The PDK used here is IHP SG13G2 with a modified .lib file: the timing, capacitance and power values were changed, while the .lef, .gds and wire RC files are unchanged. All results below are for the modified .lib, and differ from what the original PDK gives.

File: config.mk
export PLATFORM = ihp-sg13g2
export DESIGN_NAME = hazard_stall_ctrl
export DESIGN_NICKNAME = d
export VERILOG_FILES = /design/src/rtl/hazard_stall_ctrl.sv
export SDC_FILE = /design/constraint.sdc
export NUM_CORES = 1
export LEC_CHECK = 0
export BUFFER_PORTS_ARGS = -buffer_cell sg13g2_buf_1
export CAP_MARGIN = 20
export CORE_UTILIZATION = 58
export DETAILED_ROUTE_END_ITERATION = 16
export LIB_FILES = /design/modified/sg13g2_stdcell_typ_1p20V_25C.lib
export PLACE_DENSITY = 0.85
export SYNTH_ARGS = -nofsm -noshare
export SYNTH_HDL_FRONTEND = slang
export SYNTH_SLANG_ARGS = --single-unit
File: constraint.sdc
create_clock -name CLK -period 4.16 [get_ports CLK]
set_input_delay 0.624 -clock CLK [delete_from_list [all_inputs] [get_ports CLK]]
set_output_delay 0.624 -clock CLK [all_outputs]
set_load 0.005 [all_outputs]
File: src/rtl/hazard_stall_ctrl.sv
// Hazard stall controller: detects load-use and load-to-branch RAW hazards that
// forwarding cannot cover, drives PC/IF-ID hold, ID/EX bubbles and IF-ID flushes.
module hazard_stall_ctrl #(
  parameter int CNT_W = 16
) (
  input  logic             CLK,
  input  logic             RST,
  input  logic [4:0]       RsAddr_D,
  input  logic [4:0]       RtAddr_D,
  input  logic             UseRs_D,
  input  logic             UseRt_D,
  input  logic             Branch_D,
  input  logic             BranchTaken_D,
  input  logic             Jump_D,
  input  logic [4:0]       RegDstAddr_E,
  input  logic             RegWriteEN_E,
  input  logic             MemRead_E,
  input  logic [4:0]       RegDstAddr_M,
  input  logic             MemRead_M,
  output logic             STALL,
  output logic             PCWriteEN,
  output logic             IFIDWriteEN,
  output logic             IDEXFlush,
  output logic             IFIDFlush,
  output logic [CNT_W-1:0] StallCnt,
  output logic [CNT_W-1:0] FlushCnt
);

  typedef enum logic [0:0] {
    RUN  = 1'b0,
    HOLD = 1'b1
  } state_t;

  localparam logic [CNT_W-1:0] CNT_MAX  = {CNT_W{1'b1}};
  localparam logic [CNT_W-1:0] CNT_ZERO = {CNT_W{1'b0}};

  state_t           state_r;
  logic [CNT_W-1:0] stall_cnt_r;
  logic [CNT_W-1:0] flush_cnt_r;

  logic m_e_s;
  logic m_m_s;
  logic load_e_s;
  logic h2_s;
  logic h1_s;
  logic stall_s;
  logic redirect_s;
  logic flush_s;

  // Hazard detection and the raw stall/flush decisions, independent of reset.
  always_comb begin
    m_e_s      = 1'b0;
    m_m_s      = 1'b0;
    load_e_s   = 1'b0;
    h2_s       = 1'b0;
    h1_s       = 1'b0;
    stall_s    = 1'b0;
    redirect_s = 1'b0;
    flush_s    = 1'b0;

    m_e_s = (RegDstAddr_E != 5'd0) &&
            ((UseRs_D && (RsAddr_D == RegDstAddr_E)) ||
             (UseRt_D && (RtAddr_D == RegDstAddr_E)));
    m_m_s = (RegDstAddr_M != 5'd0) &&
            ((UseRs_D && (RsAddr_D == RegDstAddr_M)) ||
             (UseRt_D && (RtAddr_D == RegDstAddr_M)));
    load_e_s = MemRead_E && RegWriteEN_E;

    case (state_r)
      RUN: begin
        h2_s    = Branch_D && load_e_s && m_e_s;
        h1_s    = !h2_s && ((load_e_s && m_e_s) || (Branch_D && MemRead_M && m_m_s));
        stall_s = h2_s || h1_s;
      end
      // Second cycle of a load-to-branch stall: detection is masked.
      HOLD: begin
        stall_s = 1'b1;
      end
      default: begin
        stall_s = 1'b0;
      end
    endcase

    redirect_s = Jump_D || (Branch_D && BranchTaken_D);
    flush_s    = !stall_s && redirect_s;
  end

  // Output muxing; reset forces a safe pipeline-squash pattern.
  always_comb begin
    STALL       = 1'b0;
    PCWriteEN   = 1'b0;
    IFIDWriteEN = 1'b0;
    IDEXFlush   = 1'b1;
    IFIDFlush   = 1'b1;
    StallCnt    = CNT_ZERO;
    FlushCnt    = CNT_ZERO;
    if (RST) begin
      STALL       = 1'b0;
      PCWriteEN   = 1'b0;
      IFIDWriteEN = 1'b0;
      IDEXFlush   = 1'b1;
      IFIDFlush   = 1'b1;
      StallCnt    = CNT_ZERO;
      FlushCnt    = CNT_ZERO;
    end else begin
      STALL       = stall_s;
      PCWriteEN   = !stall_s;
      IFIDWriteEN = !stall_s;
      IDEXFlush   = stall_s;
      IFIDFlush   = flush_s;
      StallCnt    = stall_cnt_r;
      FlushCnt    = flush_cnt_r;
    end
  end

  // FSM state and saturating event counters.
  always_ff @(posedge CLK) begin
    if (RST) begin
      state_r     <= RUN;
      stall_cnt_r <= CNT_ZERO;
      flush_cnt_r <= CNT_ZERO;
    end else begin
      case (state_r)
        RUN:     state_r <= h2_s ? HOLD : RUN;
        HOLD:    state_r <= RUN;
        default: state_r <= RUN;
      endcase
      if (stall_s && (stall_cnt_r != CNT_MAX)) begin
        stall_cnt_r <= stall_cnt_r + {{(CNT_W-1){1'b0}}, 1'b1};
      end else begin
        stall_cnt_r <= stall_cnt_r;
      end
      if (flush_s && (flush_cnt_r != CNT_MAX)) begin
        flush_cnt_r <= flush_cnt_r + {{(CNT_W-1){1'b0}}, 1'b1};
      end else begin
        flush_cnt_r <= flush_cnt_r;
      end
    end
  end

endmodule

File: ihp-sg13g2_excerpts/config.mk
# Some lines of ihp-sg13g2/config.mk
# A value set with ?= is a default, which the design's own settings replace.
export DONT_USE_CELLS += \
sg13g2_lgcp_1 \
sg13g2_sighold \
sg13g2_slgcp_1 \
sg13g2_dfrbp_2
export MIN_ROUTING_LAYER    ?= Metal2
export MAX_ROUTING_LAYER    ?= Metal5
File: ihp-sg13g2_excerpts/tech.lef
# Some lines of ihp-sg13g2/lef/sg13g2_tech.lef
LAYER Metal2
  TYPE ROUTING ;
  DIRECTION VERTICAL ;
  PITCH 0.48 ;
  WIDTH 0.20 ;
END Metal2
LAYER Metal3
  TYPE ROUTING ;
  DIRECTION HORIZONTAL ;
  PITCH 0.42 ;
  WIDTH 0.20 ;
END Metal3
LAYER Metal4
  TYPE ROUTING ;
  DIRECTION VERTICAL ;
  PITCH 0.48 ;
  WIDTH 0.20 ;
END Metal4
LAYER Metal5
  TYPE ROUTING ;
  DIRECTION HORIZONTAL ;
  PITCH 0.42 ;
  WIDTH 0.20 ;
END Metal5
# Some lines of ihp-sg13g2/lef/sg13g2_stdcell.lef
SITE CoreSite
  CLASS CORE ;
  SIZE 0.48 BY 3.78 ;
END CoreSite
File: ihp-sg13g2_excerpts/setRC.tcl
# Some lines of ihp-sg13g2/setRC.tcl
# kohm/um and pF/um, for estimates until the routed wires are extracted.
set_layer_rc -layer Metal2 -resistance 2.53519E-03 -capacitance 1.69121E-04
set_layer_rc -layer Metal3 -resistance 1.54329E-03 -capacitance 1.82832E-04
set_layer_rc -layer Metal4 -resistance 6.31424E-04 -capacitance 1.66454E-04
set_layer_rc -layer Metal5 -resistance 6.84051E-04 -capacitance 8.57431E-05
set_wire_rc -signal -resistance 2.07259E-03 -capacitance 1.73072E-04
set_wire_rc -clock -resistance 2.48603E-03 -capacitance 1.44812E-04
File: ihp-sg13g2_excerpts/modified/cells.lib
/* Modified .lib (not the original IHP SG13G2 values) */
/* Excerpt of the modified library that the flow read. Cells: for some kinds of gate, the type with
   the most instances after synthesis of the first run. It also covers part of the worst setup path
   after synthesis of the first run. Delay tables are given for some arcs of that path, cut to the
   rows and columns near its slews and loads. Of an arc's conditions, only those that set its delay
   on the path are kept. Further tables are examples, with their first few index points only.
   Everything else is left out. */
/* /design/modified/sg13g2_stdcell_typ_1p20V_25C.lib (modified) */
library (sg13g2_stdcell_typ_1p20V_25C) {
  delay_model : table_lookup;
  capacitive_load_unit (1,pf);
  leakage_power_unit : "1pW";
  time_unit : "1ns";
  voltage_unit : "1V";
  nom_voltage : 1.2;
  power_lut_template (POWER_7x7ds1) {
    variable_1 : input_transition_time;
    variable_2 : total_output_net_capacitance;
  }
  lu_table_template (TIMING_DELAY_7x7ds1) {
    variable_1 : input_net_transition;
    variable_2 : total_output_net_capacitance;
  }
  power_lut_template (passive_POWER_7x1ds1) {
    variable_1 : input_transition_time;
  }
  cell (sg13g2_a21oi_1) {
    area : 9.072;
    cell_leakage_power : 178.584;
    pin (Y) {
      direction : "output";
      function : "!((A1*A2)+B1)";
      max_capacitance : 0.3;
    }
    pin (A1) {
      direction : "input";
      capacitance : 0.00262211;
      rise_capacitance : 0.00259775;
      fall_capacitance : 0.00264647;
    }
    pin (A2) {
      direction : "input";
      capacitance : 0.00265306;
      rise_capacitance : 0.00269336;
      fall_capacitance : 0.00261275;
    }
    pin (B1) {
      direction : "input";
      capacitance : 0.00250411;
      rise_capacitance : 0.00256546;
      fall_capacitance : 0.00244278;
    }
  }
  cell (sg13g2_a21oi_2) {
    area : 14.5152;
    pin (Y) {
      direction : "output";
      function : "!((A1*A2)+B1)";
      max_capacitance : 0.6;
      timing () {
        related_pin : "A2";
        timing_sense : negative_unate;
        timing_type : combinational;
        cell_rise (TIMING_DELAY_7x7ds1) {
          index_1 ("0.0966, 0.174, 0.3294");
          index_2 ("0.001, 0.0468");
          values ( \
            "0.108397, 0.302021", \
            "0.130458, 0.340434", \
            "0.158759, 0.408287" \
          );
        }
      }
    }
    pin (A1) {
      direction : "input";
      capacitance : 0.00505734;
      rise_capacitance : 0.00500956;
      fall_capacitance : 0.00510513;
    }
    pin (A2) {
      direction : "input";
      capacitance : 0.00528984;
      rise_capacitance : 0.00536908;
      fall_capacitance : 0.0052106;
    }
    pin (B1) {
      direction : "input";
      capacitance : 0.0049069;
      rise_capacitance : 0.00503004;
      fall_capacitance : 0.00478375;
    }
  }
  cell (sg13g2_and2_1) {
    area : 9.072;
    cell_leakage_power : 133.482;
    pin (X) {
      direction : "output";
      function : "(A*B)";
      max_capacitance : 0.3;
      timing () {
        related_pin : "A";
        timing_sense : positive_unate;
        timing_type : combinational;
        cell_rise (TIMING_DELAY_7x7ds1) {
          index_1 ("0.0186, 0.0966");
          index_2 ("0.001, 0.0234, 0.039");
          values ( \
            "0.106739, 0.217482, 0.287844", \
            "0.158564, 0.270874, 0.341114" \
          );
        }
      }
    }
    pin (A) {
      direction : "input";
      capacitance : 0.00244086;
      rise_capacitance : 0.0024426;
      fall_capacitance : 0.00243911;
    }
    pin (B) {
      direction : "input";
      capacitance : 0.00243468;
      rise_capacitance : 0.00248592;
      fall_capacitance : 0.00238343;
    }
  }
  cell (sg13g2_buf_1) {
    area : 7.2576;
    cell_leakage_power : 201.88;
    pin (X) {
      direction : "output";
      function : "A";
      max_capacitance : 0.3;
      timing () {
        related_pin : "A";
        timing_sense : positive_unate;
        timing_type : combinational;
        cell_fall (TIMING_DELAY_7x7ds1) {
          index_1 ("0.0186, 0.0966, 0.174");
          index_2 ("0.001, 0.0234");
          values ( \
            "0.0864252, 0.176941", \
            "0.140189, 0.233103", \
            "0.17289, 0.268081" \
          );
        }
      }
    }
    pin (A) {
      direction : "input";
      capacitance : 0.00194652;
      rise_capacitance : 0.00197175;
      fall_capacitance : 0.00192128;
    }
  }
  cell (sg13g2_dfrbpq_1) {
    area : 48.9888;
    cell_leakage_power : 1046.56;
    pin (Q) {
      direction : "output";
      function : "IQ";
      max_capacitance : 0.3;
      timing () {
        related_pin : "CLK";
        timing_sense : non_unate;
        timing_type : rising_edge;
        cell_rise (TIMING_DELAY_7x7ds1) {
          index_1 ("0.0186, 0.0966");
          index_2 ("0.001, 0.0234");
          values ( \
            "0.153186, 0.217125", \
            "0.190005, 0.254508" \
          );
        }
      }
    }
    pin (CLK) {
      direction : "input";
      capacitance : 0.00216035;
      rise_capacitance : 0.00231609;
      fall_capacitance : 0.00197865;
      internal_power () {
        rise_power (passive_POWER_7x1ds1) {
          index_1 ("0.0186, 0.0966");
          values ( \
            "0.00839557, 0.00810198" \
          );
        }
      }
    }
    pin (D) {
      direction : "input";
      capacitance : 0.0011073;
      rise_capacitance : 0.00109943;
      fall_capacitance : 0.00111518;
    }
    pin (RESET_B) {
      direction : "input";
      capacitance : 0.00396759;
      rise_capacitance : 0.00397534;
      fall_capacitance : 0.00396114;
    }
    ff (IQ,IQN) {
      clear : "RESET_B'";
      clocked_on : "CLK";
      next_state : "D";
    }
  }
  cell (sg13g2_inv_1) {
    area : 5.4432;
    cell_leakage_power : 61.7431;
    pin (Y) {
      direction : "output";
      function : "!(A)";
      max_capacitance : 0.3;
      timing () {
        related_pin : "A";
        timing_sense : negative_unate;
        timing_type : combinational;
        cell_fall (TIMING_DELAY_7x7ds1) {
          index_1 ("0.0186, 0.0966");
          index_2 ("0.001, 0.0234, 0.039");
          values ( \
            "0.0318141, 0.115437, 0.170573", \
            "0.0634947, 0.18856, 0.248771" \
          );
        }
      }
    }
    pin (A) {
      direction : "input";
      capacitance : 0.00255203;
      rise_capacitance : 0.00259809;
      fall_capacitance : 0.00250598;
    }
  }
  cell (sg13g2_mux2_1) {
    area : 18.144;
    cell_leakage_power : 502.532;
    pin (X) {
      direction : "output";
      function : "(!S*A0)+(S*A1)";
      max_capacitance : 0.3;
      timing () {
        related_pin : "A0";
        timing_sense : positive_unate;
        timing_type : combinational;
        cell_rise (TIMING_DELAY_7x7ds1) {
          index_1 ("0.0186, 0.0966, 0.174");
          index_2 ("0.001, 0.0234, 0.039");
          values ( \
            "0.074652, 0.141382, 0.183326", \
            "0.108209, 0.175254, 0.217289", \
            "0.131045, 0.198933, 0.241104" \
          );
        }
      }
      internal_power () {
        related_pin : "S";
        rise_power (POWER_7x7ds1) {
          index_1 ("0.0186, 0.0966");
          index_2 ("0.001, 0.0234");
          values ( \
            "0.00853216, 0.00888993", \
            "0.0084463, 0.00878593" \
          );
        }
      }
    }
    pin (A0) {
      direction : "input";
      capacitance : 0.00314202;
      rise_capacitance : 0.00319;
      fall_capacitance : 0.00309403;
    }
    pin (A1) {
      direction : "input";
      capacitance : 0.00325961;
      rise_capacitance : 0.0033074;
      fall_capacitance : 0.00321182;
    }
    pin (S) {
      direction : "input";
      capacitance : 0.00570685;
      rise_capacitance : 0.00575915;
      fall_capacitance : 0.00565455;
    }
  }
  cell (sg13g2_nand2_1) {
    area : 7.2576;
    cell_leakage_power : 108.869;
    pin (Y) {
      direction : "output";
      function : "!(A*B)";
      max_capacitance : 0.3;
    }
    pin (A) {
      direction : "input";
      capacitance : 0.00219331;
      rise_capacitance : 0.00222501;
      fall_capacitance : 0.00216161;
    }
    pin (B) {
      direction : "input";
      capacitance : 0.00226337;
      rise_capacitance : 0.00235298;
      fall_capacitance : 0.00217375;
    }
  }
  cell (sg13g2_nand2b_1) {
    area : 9.072;
    pin (Y) {
      direction : "output";
      function : "!(!A_N*B)";
      max_capacitance : 0.3;
      timing () {
        related_pin : "B";
        timing_sense : negative_unate;
        timing_type : combinational;
        cell_rise (TIMING_DELAY_7x7ds1) {
          index_1 ("0.0186, 0.0966");
          index_2 ("0.001, 0.0234, 0.039");
          values ( \
            "0.0444664, 0.153828, 0.227649", \
            "0.0889766, 0.227508, 0.303163" \
          );
        }
      }
    }
    pin (A_N) {
      direction : "input";
      capacitance : 0.00170406;
      rise_capacitance : 0.0017268;
      fall_capacitance : 0.00168132;
    }
    pin (B) {
      direction : "input";
      capacitance : 0.00229928;
      rise_capacitance : 0.00238922;
      fall_capacitance : 0.00220935;
    }
  }
  cell (sg13g2_nor2_1) {
    area : 7.2576;
    cell_leakage_power : 151.75;
    pin (Y) {
      direction : "output";
      function : "!(A+B)";
      max_capacitance : 0.3;
      internal_power () {
        related_pin : "B";
        rise_power (POWER_7x7ds1) {
          index_1 ("0.0186, 0.0966, 0.174");
          index_2 ("0.001, 0.0234, 0.039");
          values ( \
            "0.00218997, 0.00259958, 0.00260204", \
            "0.00210819, 0.00235125, 0.00238608", \
            "0.00225926, 0.00232957, 0.00234823" \
          );
        }
      }
    }
    pin (A) {
      direction : "input";
      capacitance : 0.00325353;
      rise_capacitance : 0.00322303;
      fall_capacitance : 0.00328402;
    }
    pin (B) {
      direction : "input";
      capacitance : 0.00312339;
      rise_capacitance : 0.00320226;
      fall_capacitance : 0.00304451;
    }
  }
  cell (sg13g2_nor2_2) {
    area : 10.8864;
    pin (Y) {
      direction : "output";
      function : "!(A+B)";
      max_capacitance : 0.3;
      timing () {
        related_pin : "A";
        timing_sense : negative_unate;
        timing_type : combinational;
        cell_fall (TIMING_DELAY_7x7ds1) {
          index_1 ("0.0966, 0.174");
          index_2 ("0.001, 0.0234");
          values ( \
            "0.0611124, 0.114958", \
            "0.0788611, 0.149735" \
          );
        }
      }
    }
    pin (A) {
      direction : "input";
      capacitance : 0.00620955;
      rise_capacitance : 0.00616063;
      fall_capacitance : 0.00625847;
    }
    pin (B) {
      direction : "input";
      capacitance : 0.00599662;
      rise_capacitance : 0.0061537;
      fall_capacitance : 0.00583954;
    }
  }
  cell (sg13g2_o21ai_1) {
    area : 9.072;
    cell_leakage_power : 240.616;
    pin (Y) {
      direction : "output";
      function : "!((A1+A2)*B1)";
      max_capacitance : 0.3;
      timing () {
        related_pin : "A1";
        timing_sense : negative_unate;
        timing_type : combinational;
        cell_rise (TIMING_DELAY_7x7ds1) {
          index_1 ("0.0186, 0.0966, 0.174");
          index_2 ("0.001, 0.0234, 0.039");
          values ( \
            "0.0802098, 0.268352, 0.397181", \
            "0.114418, 0.307238, 0.436406", \
            "0.136661, 0.340518, 0.470159" \
          );
        }
      }
    }
    pin (A1) {
      direction : "input";
      capacitance : 0.00286582;
      rise_capacitance : 0.00294455;
      fall_capacitance : 0.00278708;
    }
    pin (A2) {
      direction : "input";
      capacitance : 0.00283951;
      rise_capacitance : 0.00299841;
      fall_capacitance : 0.00268061;
    }
    pin (B1) {
      direction : "input";
      capacitance : 0.00272819;
      rise_capacitance : 0.00280468;
      fall_capacitance : 0.00265169;
    }
  }
  cell (sg13g2_or2_1) {
    area : 9.072;
    cell_leakage_power : 129.831;
    pin (X) {
      direction : "output";
      function : "(A+B)";
      max_capacitance : 0.3;
      timing () {
        related_pin : "A";
        timing_sense : positive_unate;
        timing_type : combinational;
        cell_rise (TIMING_DELAY_7x7ds1) {
          index_1 ("0.0186, 0.0966");
          index_2 ("0.001, 0.0234");
          values ( \
            "0.0682037, 0.148033", \
            "0.113172, 0.193634" \
          );
        }
      }
    }
    pin (A) {
      direction : "input";
      capacitance : 0.00237;
      rise_capacitance : 0.00236093;
      fall_capacitance : 0.00237906;
    }
    pin (B) {
      direction : "input";
      capacitance : 0.00220524;
      rise_capacitance : 0.002255;
      fall_capacitance : 0.00215546;
    }
  }
  cell (sg13g2_tiehi) {
    area : 7.2576;
    cell_leakage_power : 98.1317;
    pin (L_HI) {
      direction : "output";
      function : "1";
    }
  }
  cell (sg13g2_xor2_1) {
    area : 14.5152;
    cell_leakage_power : 336.367;
    pin (X) {
      direction : "output";
      function : "(A^B)";
      max_capacitance : 0.3;
      timing () {
        related_pin : "A";
        timing_sense : positive_unate;
        timing_type : combinational;
        when : "!B";
        cell_fall (TIMING_DELAY_7x7ds1) {
          index_1 ("0.0186, 0.0966");
          index_2 ("0.001, 0.0234, 0.039");
          values ( \
            "0.108695, 0.184996, 0.228909", \
            "0.144562, 0.22212, 0.266252" \
          );
        }
      }
    }
    pin (A) {
      direction : "input";
      capacitance : 0.0052282;
      rise_capacitance : 0.00529042;
      fall_capacitance : 0.00516596;
    }
    pin (B) {
      direction : "input";
      capacitance : 0.00467341;
      rise_capacitance : 0.00474726;
      fall_capacitance : 0.00459955;
    }
  }
}
(results with the modified .lib)
### Yosys cells after proc, flatten, opt, wreduce, memory -nomap -nowiden

Index checks and enable logic that the tools add are counted.

| storage, ports and cells | value |
|---|---|
| flip-flop bits (word level) | 33 |
| input bits | 30 |
| output and inout bits | 37 |
| logic and storage cells | 48 |

| operators by class | value |
|---|---|
| $add $sub $neg | 2 |
| equal/unequal tests | 6 |
| multiplexer cells | 10 |
| bitwise operators | 1 |
| reduce and logical (&&, ||, !) cells | 26 |

Operators by type and width:

| operator | count |
|---|---|
| adder 16 x 1 -> 16 bit, second input constant | 2 |
| 2-to-1 mux 16 bit | 2 |
| != test 16 bit, second input constant | 2 |
| equality test 5 bit | 4 |
| logical AND 1 bit | 17 |
| nonzero test 5 bit | 2 |
| 2-to-1 mux 1 bit | 6 |
| logical OR 1 bit | 5 |
| one-hot mux 1 bit (2 select lines) | 2 |
| zero test 1 bit | 2 |
| inverter 1 bit | 1 |

### Longest topological paths before layout

Gate-level depths: netlist of the first run.

| depth | value |
|---|---|
| depth in word-level cells | 12 |
| depth in mapped cells | 9 |
| gate-level depth less buffers | 7 |

### Worst setup path before layout of the first run

OpenSTA, ideal clock, no wires.

| timing path | value |
|---|---|
| path type | input port to output port |
| start point | input RegDstAddr_E[4] |
| end point | output PCWriteEN |
| data arrival time | 1.929 ns |
| required time | 3.536 ns |
| setup slack | 1.607 ns |
| cell stages on the path | 9 |
| buffers on the path | 2 |
| path through | xor2_1 > nor4_1 > nand3_1 > a21oi_2 > nor2_2 > buf_4 > nand2b_1 > inv_1 > buf_1 |

| on the way | value |
|---|---|
| cells in the longest elaborated chain, start to end | 11 |
| elaborated cells between the ends (all ways) | 16 |
| those cells by class | eq/ne (2); mux (2); reduce/logical (12) |

Ends and longest elaborated chain:

| element | RTL line | text |
|---|---|---|
| start, declared | 15 | `input logic [4:0] RegDstAddr_E,` |
| equality test 5 bit (on tied branches) | 62, 63 |  |
| logical AND 1 bit (on tied branches) | 62, 63 |  |
| logical OR 1 bit | 62 | `((UseRs_D && (RsAddr_D == RegDstAddr_E)) \|\|` |
| logical AND 1 bit (*) | 61 | `m_e_s = (RegDstAddr_E != 5'd0) &&` |
| logical AND 1 bit (on tied branches) | 71, 72 |  |
| zero test 1 bit / logical OR 1 bit (equally long branches) | 72 | `h1_s = !h2_s && ((load_e_s && m_e_s) \|\| (Branch_D && MemRead_M && m_m_s));` |
| logical AND 1 bit | 72 |  |
| logical OR 1 bit (*) | 73 | `stall_s = h2_s \|\| h1_s;` |
| one-hot mux 1 bit (2 select lines) (*) | 69 | `case (state_r)` |
| zero test 1 bit (*) | -- |  |
| 2-to-1 mux 1 bit (*) | -- |  |
| end, declared | 21 | `output logic PCWriteEN,` |

Every way passes the cells marked *; elsewhere a longest branch is shown, timed or not.

### Worst setup path after layout of the first run

| timing path | value |
|---|---|
| start point | input RegDstAddr_M[1] |
| end point | output IFIDWriteEN |

| on the way | value |
|---|---|
| cells in the longest elaborated chain, start to end | 11 |
| elaborated cells between the ends (all ways) | 14 |
| those cells by class | eq/ne (2); mux (2); reduce/logical (10) |

Ends and longest elaborated chain:

| element | RTL line | text |
|---|---|---|
| start, declared | 18 | `input logic [4:0] RegDstAddr_M,` |
| equality test 5 bit (on tied branches) | 65, 66 |  |
| logical AND 1 bit (on tied branches) | 65, 66 |  |
| logical OR 1 bit | 65 | `((UseRs_D && (RsAddr_D == RegDstAddr_M)) \|\|` |
| logical AND 1 bit (*) | 64 | `m_m_s = (RegDstAddr_M != 5'd0) &&` |
| logical AND 1 bit (*) | 72 |  |
| logical OR 1 bit (*) | 72 |  |
| logical AND 1 bit (*) | 72 |  |
| logical OR 1 bit (*) | 73 |  |
| one-hot mux 1 bit (2 select lines) (*) | 69 |  |
| zero test 1 bit (*) | 108 | `IFIDWriteEN = !stall_s;` |
| 2-to-1 mux 1 bit (*) | 97 | `if (RST) begin` |
| end, declared | 22 | `output logic IFIDWriteEN,` |

Marked as above.

### Use of the excerpt's cells after synthesis of the first run

Cells by type:

| library cell | count | area (µm²) |
|---|---|---|
| nor2_1 | 34 | 246.8 |
| dfrbpq_1 | 33 | 1,616.6 |
| mux2_1 | 24 | 435.5 |
| xor2_1 | 16 | 232.2 |
| nand2_1 | 15 | 108.9 |
| and2_1 | 9 | 81.6 |
| inv_1 | 8 | 43.5 |
| a21oi_1 | 7 | 63.5 |
| buf_1 | 7 | 50.8 |
| nand2b_1 | 3 | 27.2 |
| or2_1 | 3 | 27.2 |
| nor2_2 | 2 | 21.8 |
| o21ai_1 | 2 | 18.1 |
| a21oi_2 | 1 | 14.5 |
| tiehi | 1 | 7.3 |
| other types (17) | 95 | 1,054.1 |
| all cells | 260 | 4,049.7 |

### Slew, load and delay along the worst setup path after synthesis of the first run

OpenSTA, ideal clock, no wires.

| start of the path | value |
|---|---|
| path type | input port to output port |
| arrival at the input port | 0.6240 ns |

Arcs:

| library cell | timing arc | edges | input transition (ns) | fanout | output load (pF) | cell delay (ns) | output arrival (ns) |
|---|---|---|---|---|---|---|---|
| xor2_1 | A->X | fall->fall | 0.0000 | 1 | 0.0032 | 0.1077 | 0.7317 |
| nor4_1 | A->Y | fall->rise | 0.0472 | 1 | 0.0024 | 0.1768 | 0.9085 |
| nand3_1 | B->Y | rise->fall | 0.1318 | 1 | 0.0052 | 0.1961 | 1.1046 |
| a21oi_2 | A2->Y | fall->rise | 0.1355 | 5 | 0.0203 | 0.2045 | 1.3091 |
| nor2_2 | A->Y | rise->fall | 0.1652 | 3 | 0.0095 | 0.1031 | 1.4121 |
| buf_4 | A->X | fall->fall | 0.0776 | 10 | 0.0292 | 0.1813 | 1.5934 |
| nand2b_1 | B->Y | fall->rise | 0.0633 | 2 | 0.0076 | 0.1071 | 1.7006 |
| inv_1 | A->Y | rise->fall | 0.0903 | 2 | 0.0069 | 0.0931 | 1.7937 |
| buf_1 | A->X | fall->fall | 0.0653 | 1 | 0.0050 | 0.1350 | 1.9287 |

| end of the path | value |
|---|---|
| data arrival time | 1.9287 ns |
| required time | 3.5360 ns |
| setup slack | 1.6073 ns |

(results with the modified .lib)
==> results of run 1 <==
## registers in the layout, summed over array words and instances (netlist names)
| name | count |
|---|---|
| flush_cnt_r | 16 |
| stall_cnt_r | 16 |
| state_r | 1 |
## worst min-delay path, cell delays in order, from the launching register on
cell and delay (ns):
dfrbpq_1 0.20, a21oi_1 0.08, nor3_1 0.05
## final cells by class
cell class	instances	area (sq um)
Tie cell	33	240
Multi-Input combinational cell	205	2230
Timing Repair Buffer	80	581
Clock buffer	16	194
Inverter	8	43.5
Sequential cell	33	1620
Fill cell	321	1690
## worst max-delay path by stage
stage | endpoint | slack [ns] | cells past startpoint
floorplan | PCWriteEN | 1.61 | 9
global route | IFIDWriteEN | 1.16 | 9
CTS | IFIDWriteEN | 1.34 | 9
detailed placement | IFIDWriteEN | 1.34 | 9
finish | IFIDWriteEN | 1.37 | 9
global placement | flush_cnt_r[7] | 1.40 | 9
## layer usage
layer	share of wire, %	wire length (um)	vias to the layer above
Metal1	-	-	1104
Metal2	51	4070	903
Metal3	44	3520	67
Metal4	4.3	342	0
Metal5	0	0	-
## layout by cell type (no fill, tap or decap), drive strengths merged
master	instances
tiehi	33
nand3	13
xnor2	5
nor4	12
a221oi	1
a22oi	1
nand2	15
nand4	6
mux2	24
xor2	16
inv	8
o21ai	2
and2	9
buf	96
nor3	10
or2	3
nand2b	3
dfrbpq	33
a21o	2
and3	8
nor2b	27
and4	3
a21oi	8
or3	1
nor2	36
## per-stage QoR
stage	utilization (%)	power, W	cell area (sq um)	hold WS (ns)	setup slack (ns)
global placement	71.4	0.000380	4710	0.339	1.40
finish	74.3	0.000576	4900	0.365	1.37
detailed placement	71.4	0.000382	4710	0.343	1.34
global route	74.3	0.000601	4900	0.390	1.16
floorplan	-	0.000365	4280	0.305	1.61
CTS	74.3	0.000580	4900	0.360	1.34
## cell usage after synthesis, drive strengths merged
library cell / count
nand2: 15
nor2b: 27
inv: 8
a22oi: 1
nand2b: 3
nor4: 12
and2: 9
o21ai: 2
a221oi: 1
nor3: 10
xor2: 16
or3: 1
xnor2: 5
dfrbpq: 33
nor2: 36
buf: 12
nand3: 13
and4: 3
a21o: 2
and3: 8
dlygate4sd2: 1
tiehi: 1
nand4: 6
a21oi: 8
mux2: 24
or2: 3
## kinds of logic (layout without fill, tap and decap cells)
logic type	Yosys count	after routing
XOR/XNOR	21	21
AND/OR/NAND/NOR	146	146
other	1	33
buffers and inverters	21	104
flip-flops	33	33
AO/OA/AOI/OAI	14	14
multiplexers	24	24
## power groups by stage
stage / Clock (W) / Combinational, W / Sequential, W
2_1_floorplan: 0 / 0.0000316 / 0.000334
3_3_place_gp: 0 / 0.0000459 / 0.000334
6_report: 0.000199 / 0.0000485 / 0.000329
4_1_cts: 0.000204 / 0.0000477 / 0.000328
5_1_grt: 0.000219 / 0.0000542 / 0.000328
3_5_place_dp: 0 / 0.0000474 / 0.000334
==> impl_metrics.csv, run 1 <==
group,metric,value,unit
grt,grtUsagemetal3,12.2,%
logic_synthesis,synth_cells,260,
run_status,status,"finished clean",
timing,fanout_violations,0,
clocking,h-tree-depth,3,
worst_setup_path,ff2ff_setup_slack,2.13,ns
clocking,path_clk_slew,0.06,ns
routing,vias,2074,
clocking,root_buffer,"buf_4",
run,cap_violations,0,
clocking,cts.sinks,33,
power,ir_worst_vdd,1.09,mV
logic_synthesis,synth_seq_cells,33,
clocking,cts_hold_buf,0,
logic_synthesis,synth_comb_area_leader,"simple AND/OR/NAND/NOR gates",
timing,max_freq,358,MHz
finish,antenna_cells,0,
finish,synthToLayoutAreaGrowth,21.0,%
clocking,cts_buffers,9,
worst_hold_path,hp-start,"stall_cnt_r[8]",
routing,drtIter0Drc,110,
placed_design,port_buffers,66,
power,p_sw,0.0000991,W
floorplan,die_h,119,um
worst_setup_path,reg2reg_to,"flush_cnt_r[3]",
grt,antenna_found_initial,0,
power,p_int,0.000477,W
grt,grtUsagemetal2,20.8,%
worst_setup_path,rr_worst_depth,8,
logic_synthesis,synth_compound_area_share,3.63,%
logic_synthesis,ys_top_cells_by_area,"dfrbpq_1, mux2_1, nor2_1",
floorplan,tap_cells,0,
timing,relSlewSlack,85.5,%
clocking,post-cts-setup-buffers,0,
grt,grt_use_metal4,0.102,%
timing,finalCriticalPeriod,2.79,ns
worst_hold_path,hold_path_depth,2,
routing,avgRoutedWirePerCell,21.2,um
clocking,ctsResizeCount,0,
floorplan,core,0.00659,sq mm
timing,tns,0,ns
worst_setup_path,cpPeakStageDelay,0.30,ns
logic_synthesis,synth.distinct_cells,32,
clocking,clockBufferDepth,2,
routing,antenna_left,0,
timing,hold_viol,0,
logic_synthesis,synth_xor_area_share,7.53,%
worst_setup_path,startpoint_type,"input port",
worst_setup_path,cp_slowest_cell,"o21ai_1",
routing,vias_per_cell,5.53,
worst_hold_path,hold_class,"flip-flop to flip-flop",
grt,grt_pass1_wl,12.5,mm
worst_hold_path,hold_end,"stall_cnt_r[8]",
routing,post-route-drc-count,0,
timing,worst_pin_slew,0.364,ns
logic_synthesis,netlist.top_cell.by_area,"dfrbpq_1",
placed_design,gp_congestion,0.583,
routing,wirelength,7.93,mm
timing,setup_viol,0,
power,swShare,17.2,%
logic_synthesis,syn_area,0.00405,sq mm
worst_setup_path,cp_top_family,"simple AND/OR/NAND/NOR gates",
timing,post-route-period-util,67.1,%
floorplan,die_w,119,um
finish,nNetsFinal,400,
grt,busiest_layer,"Metal2",
logic_synthesis,synth_mux_area_share,10.8,%
worst_setup_path,critPathRequiredTime,3.54,ns
floorplan,num_io_pins,67,
logic_synthesis,avgSynthCellArea,15.6,sq um
power,p_leak,221,nW
clocking,clkLatencyLatePin,0.38,ns
power,seqPwrFrac,57.0,%
power,clkPwrFrac,34.6,%
grt,grt-ovfl-total,0,
placed_design,hpwlAfterDp,6.55,mm
grt,grt_max_degree,9,
timing,slew_viol_final,0,
worst_setup_path,crit_buf_inv,3,
grt,grt_pass1_vias,2078,
worst_setup_path,startpoint,"RegDstAddr_M[1]",
worst_setup_path,criticalPathCategory,"input port to output pin",
logic_synthesis,synth_top_area_share,39.9,%
finish,instances_no_fill,375,
routing,drt_first_pass_iters,4,
power,combPwrFrac,8.4,%
worst_setup_path,crit_arrival,2.17,ns
logic_synthesis,yosysWarnings,1,
timing,fin_skew,0.0107,ns
clocking,cts_tree,"built",
floorplan,rows,21,
power,cellPowerDensity,118,mW/mm^2
grt,grt_usage,7.99,%
finish,drive_gt1_share,5.87,%
timing,rsz0062_at_grt,"false",
floorplan,die-area,0.0141,sq mm
floorplan,start_util,61.4,%
logic_synthesis,ys_seq_area_share,39.9,%
worst_setup_path,end_kind,"output pin",
worst_setup_path,path_cells,"buf_1 > xor2_1 > nor4_1 > a22oi_1 > o21ai_1 > nor2_2 > nand2b_1 > inv_1 > buf_1",
logic_synthesis,synthSimpleGateAreaFrac,33.1,%
worst_setup_path,critPathMostFrequentCell,"buf_1",
worst_setup_path,rr_startpoint,"flush_cnt_r[0]",
placed_design,dp_cells,359,
worst_setup_path,cp_max_fo,7,
(Power assumes the default switching activity.)
==> run 2, diff against run 1 <==
--- a/config.mk
+++ b/config.mk
@@ -7,10 +7,10 @@
 export LEC_CHECK = 0
 export BUFFER_PORTS_ARGS = -buffer_cell sg13g2_buf_1
 export CAP_MARGIN = 20
-export CORE_UTILIZATION = 58
+export CORE_UTILIZATION = 49
 export DETAILED_ROUTE_END_ITERATION = 16
 export LIB_FILES = /design/modified/sg13g2_stdcell_typ_1p20V_25C.lib
-export PLACE_DENSITY = 0.85
+export PLACE_DENSITY = 0.76
 export SYNTH_ARGS = -nofsm -noshare
 export SYNTH_HDL_FRONTEND = slang
 export SYNTH_SLANG_ARGS = --single-unit
==> constraint.sdc (replaced) <==
create_clock -name CLK -period 2.35 [get_ports CLK]
set_input_delay 0.3525 -clock CLK [delete_from_list [all_inputs] [get_ports CLK]]
set_output_delay 0.3525 -clock CLK [all_outputs]
set_load 0.005 [all_outputs]
(results with the modified .lib)
==> run 2 against run 1 <==
Die area rose by 13%. Worst setup slack got worse by 1.2 ns. Critical path depth did not move. Sequential cell count did not move. Combinational power rose by 83%. Final area rose by 1.4%. Largest cell class unchanged.
==> impl_metrics.csv, run 2 (synthesis gave the netlist of run 1 again) <==
group,metric,value,unit
routing,vias,2051,
run,cap_violations,0,
floorplan,core,0.00785,sq mm
routing,vias_per_cell,5.37,
grt,busiest_layer,"Metal2",
grt,grt_use_metal4,0.240,%
clocking,clkLatencyLatePin,0.39,ns
grt,antenna_found_initial,0,
timing,relSlewSlack,85.6,%
finish,instances_no_fill,382,
grt,grt-ovfl-total,0,
worst_setup_path,cpPeakStageDelay,0.25,ns
worst_setup_path,crit_arrival,1.88,ns
timing,post-route-period-util,94.8,%
power,combPwrFrac,8.6,%
worst_setup_path,cp_max_fo,4,
timing,fanout_violations,0,
clocking,path_clk_slew,0.06,ns
placed_design,hpwlAfterDp,6.63,mm
power,cellPowerDensity,207,mW/mm^2
power,ir_worst_vdd,1.99,mV
routing,post-route-drc-count,0,
finish,final_cell_mix,"buf_1, nor2_1, dfrbpq_1, tiehi, nor2b_1",
clocking,h-tree-depth,3,
clocking,root_buffer,"buf_4",
floorplan,tap_cells,0,
clocking,cts_tree,"built",
grt,grtUsagemetal3,12.4,%
timing,max_freq,449,MHz
power,p_sw,0.000184,W
routing,metal3_length,3.85,mm
placed_design,dp_cells,362,
routing,drtIter0Drc,132,
power,finalPower,0.00103,W
grt,grtUsagemetal2,17.6,%
grt,grt_usage,7.41,%
worst_setup_path,critPathRequiredTime,2.00,ns
timing,finalCriticalPeriod,2.23,ns
routing,drt_first_pass_iters,4,
clocking,cts_hold_buf,0,
power,seqPwrFrac,56.4,%
grt,grt_pass1_vias,2167,
floorplan,rows,23,
finish,top_regs,"flush_cnt_r x16, stall_cnt_r x16, state_r x1",
finish,layout_commonest_cell,"buf_1",
routing,wl_metal2,4.09,mm
grt,grt_max_degree,9,
floorplan,die_w,126,um
run_status,status,"finished clean",
finish,utilization,63.3,%
worst_setup_path,path_cells,"buf_1 > xor2_1 > nor4_1 > a22oi_1 > o21ai_1 > buf_1 > nor3_1 > or2_1 > buf_1",
floorplan,die_h,126,um
worst_hold_path,hold_class,"input port to flip-flop",
grt,grt_pass1_wl,13.2,mm
clocking,clockBufferDepth,2,
power,swShare,17.9,%
routing,avgRoutedWirePerCell,21.2,um
floorplan,num_io_pins,67,
placed_design,port_buffers,66,
worst_setup_path,startpoint,"RegDstAddr_M[1]",
power,p_leak,330,nW
worst_setup_path,rr_startpoint,"stall_cnt_r[4]",
worst_setup_path,criticalPathCategory,"input port to output pin",
worst_setup_path,startpoint_type,"input port",
worst_setup_path,end_kind,"output pin",
finish,nNetsFinal,407,
timing,fin_skew,0.0100,ns
finish,synthToLayoutAreaGrowth,22.7,%
worst_setup_path,cp_top_family,"buffers and inverters",
routing,antenna_left,0,
power,clkPwrFrac,35.0,%
timing,hold_viol,0,
routing,wl_metal4,138,um
floorplan,die-area,0.0159,sq mm
worst_setup_path,crit_buf_inv,3,
finish,drive_gt1_share,7.07,%
placed_design,gp_congestion,0.586,
clocking,cts_buffers,9,
timing,setup_viol,0,
timing,worst_pin_slew,0.360,ns
worst_setup_path,cp_slowest_cell,"o21ai_1",
worst_setup_path,critPathMostFrequentCell,"buf_1",
floorplan,start_util,51.6,%
timing,slew_viol_final,0,
power,p_int,0.000846,W
worst_hold_path,hp-start,"Branch_D",
routing,wirelength,8.08,mm
clocking,cts.sinks,33,
finish,antenna_cells,0,
-- run 2: cell count changes in the layout (fill, tap and decap cells not counted), sizes merged --
cell,before,now
buf,96,103
-- run 2: power groups by stage --
stage / clock network, W / registers [W] / logic [W]
global route: 0.000405 / 0.000579 / 0.0000992
CTS: 0.000371 / 0.000580 / 0.0000861
global placement: 0 / 0.000592 / 0.0000829
finish: 0.000361 / 0.000581 / 0.0000887
detailed placement: 0 / 0.000592 / 0.0000855
floorplan: 0 / 0.000591 / 0.0000559
-- run 2: metrics by stage --
stage	cell area (sq um)	hold WS [ns]	worst slack [ns]	TNS (ns)
4_1_cts	4930	0.246	0.0611	0
3_3_place_gp	4740	0.341	0.0459	0
2_1_floorplan	4280	0.305	0.340	0
5_1_grt	4970	0.235	-0.00250	-0.00250
6_report	4970	0.267	0.122	0
3_5_place_dp	4740	0.341	-0.0423	-0.0785
-- run 2: routing by layer --
layer / vias up / part of all wire (%)
Metal4: 0 / 1.7
Metal5: - / 0
Metal3: 36 / 48
Metal1: 1119 / -
Metal2: 896 / 51
-- run 2: timing repair --
action                     in CTS  in global routing
gates resized for setup         0                  1
setup buffers                   0                  4
setup endpoints to repair       0                  5
-- run 2: layout make-up --
| type | instances | area [sq um] |
|---|---|---|
| Multi-Input combinational cell | 205 | 2240 |
| Fill cell | 451 | 2880 |
| Timing Repair Buffer | 87 | 639 |
| Tie cell | 33 | 240 |
| Sequential cell | 33 | 1620 |
| Inverter | 8 | 43.5 |
| Clock buffer | 16 | 194 |
-- run 2: worst paths after layout --
kind / slack, ns / endpoint / cells after the start
worst min register to register: 0.35 / stall_cnt_r[7] / 2
worst max-delay path: 0.12 / IFIDFlush / 9
worst min-delay path: 0.27 / state_r / 2
worst max register to register: 0.47 / stall_cnt_r[11] / 6
==> run 3, diff against run 2 <==
--- a/config.mk
+++ b/config.mk
@@ -10,6 +10,7 @@
 export CORE_UTILIZATION = 49
 export DETAILED_ROUTE_END_ITERATION = 16
 export LIB_FILES = /design/modified/sg13g2_stdcell_typ_1p20V_25C.lib
+export MAX_ROUTING_LAYER = Metal4
 export PLACE_DENSITY = 0.76
 export SYNTH_ARGS = -nofsm -noshare
 export SYNTH_HDL_FRONTEND = slang
(results with the modified .lib)
==> run 3 against run 2 <==
Worst setup slack better by 0.010 ns. First-iteration DRC count up 4.5%. Via count rose by 0.49%. Largest cell class unchanged. Register-to-register slack is essentially flat. Critical path type unchanged.
==> impl_metrics.csv, run 3 (synthesis gave the netlist of run 1 again) <==
group,metric,value,unit
timing,post-route-period-util,94.4,%
power,p_leak,330,nW
finish,fillers,450,
grt,grt_usage,10.3,%
floorplan,rows,23,
timing,fanout_violations,0,
grt,antenna_found_initial,0,
finish,nNetsFinal,408,
clocking,cts.sinks,33,
routing,wl_metal2,4.08,mm
floorplan,die_h,126,um
finish,utilization,63.4,%
power,cellPowerDensity,207,mW/mm^2
placed_design,dpl_worst_slack,-0.0423,ns
finish,final_cell_mix,"buf_1, nor2_1, dfrbpq_1, tiehi, nor2b_1",
timing,rsz0062_at_grt,"false",
placed_design,gp_congestion,0.742,
routing,metal3_length,3.82,mm
run,cap_violations,0,
clocking,cts_buffers,9,
routing,avgRoutedWirePerCell,21.1,um
routing,vias_per_cell,5.38,
worst_setup_path,cp_max_fo,4,
floorplan,die_w,126,um
worst_setup_path,startpoint_type,"input port",
timing,relSlewSlack,85.7,%
clocking,h-tree-depth,3,
clocking,root_buffer,"buf_4",
routing,vias,2061,
finish,fin_area,0.00498,sq mm
run_status,status,"finished clean",
floorplan,start_util,51.6,%
worst_setup_path,crit_arrival,1.87,ns
grt,grt-ovfl-total,0,
floorplan,tap_cells,0,
timing,max_freq,451,MHz
clocking,clkLatencyLatePin,0.39,ns
routing,antenna_left,0,
placed_design,hpwlAfterDp,6.63,mm
clocking,path_clk_slew,0.06,ns
finish,top_regs,"flush_cnt_r x16, stall_cnt_r x16, state_r x1",
timing,finalCriticalPeriod,2.22,ns
timing,fin_skew,0.0112,ns
grt,grt_pass1_wl,13.2,mm
grt,grt_pass1_vias,2181,
timing,setup_viol,0,
worst_setup_path,end_kind,"output pin",
routing,drtIter0Drc,138,
routing,top_layer,"Metal4",
grt,grt_max_degree,9,
routing,wl_metal4,182,um
placed_design,post_dp_cell_area,0.00474,sq mm
finish,drive_gt1_share,7.05,%
finish,synthToLayoutAreaGrowth,22.9,%
clocking,cts_tree,"built",
clocking,clockBufferDepth,2,
floorplan,die-area,0.0159,sq mm
finish,antenna_cells,0,
floorplan,num_io_pins,67,
worst_hold_path,hold_class,"input port to flip-flop",
worst_setup_path,criticalPathCategory,"input port to output pin",
routing,wirelength,8.08,mm
worst_setup_path,critPathRequiredTime,2.00,ns
placed_design,port_buffers,66,
finish,layout_commonest_cell,"buf_1",
timing,hold_viol,0,
timing,worst_pin_slew,0.359,ns
timing,worst_slack,0.132,ns
routing,post-route-drc-count,0,
timing,slew_viol_final,0,
power,ir_worst_vdd,1.98,mV
routing,drt_first_pass_iters,4,
floorplan,core,0.00785,sq mm
worst_setup_path,rr_worst_depth,6,
worst_hold_path,hold_path_depth,2,
run 3: cell types whose count changed in the layout (fill, tap and decap cells not counted), sizes merged:
cell	change
buf	+1
run 3: path summary, 6_finish.rpt:
path,start,to,slack [ns]
setup / recovery,RegDstAddr_M[1],IFIDFlush,0.13
hold / removal,Branch_D,state_r,0.27
setup reg to reg,stall_cnt_r[1],stall_cnt_r[11],0.47
hold reg to reg,stall_cnt_r[7],stall_cnt_r[7],0.35
run 3: layer usage:
metal	vias up	GRT usage [%]
Metal5	-	-
Metal4	0	0.240
Metal3	47	12.0
Metal2	892	18.0
Metal1	1122	-
run 3: timing repair:
item / CTS / global route
endpoints found under the setup margin: 0 / 5
endpoints found under the hold margin: 0 / 0
gates resized for setup: 0 / 1
setup buffers: 0 / 5
hold buffers: 0 / 0
run 3: metrics by stage:
stage	total power (W)	cells	setup TNS [ns]	hold slack (ns)
after floorplan	0.000647	292	0	0.305
after global placement	0.000675	362	0	0.341
after detailed placement	0.000677	362	-0.0785	0.341
after CTS	0.00104	378	0	0.246
after global routing	0.00108	383	0	0.242
final	0.00103	383	0	0.265
run 3: power breakdown:
part	internal [W]	total [W]	switching [W]
Combinational	0.0000388	0.0000886	0.0000497
Clock	0.000230	0.000360	0.000130
Sequential	0.000577	0.000581	0.00000381
run 3: worst max-delay path: stages:
cell	delay, ns
buf_1	0.14
xor2_1	0.16
nor4_1	0.22
a22oi_1	0.15
o21ai_1	0.24
buf_1	0.21
nor3_1	0.08
or2_1	0.16
buf_1	0.14
run 3: final cells by class:
cell class | instances | area, sq um | share of cell area, %
clock buffer | 16 | 194 | 3.90
tie | 33 | 240 | 4.81
timing repair buffer | 88 | 646 | 13.0
multi-input combinational | 205 | 2240 | 45.0
sequential | 33 | 1620 | 32.5
inverter | 8 | 43.5 | 0.875
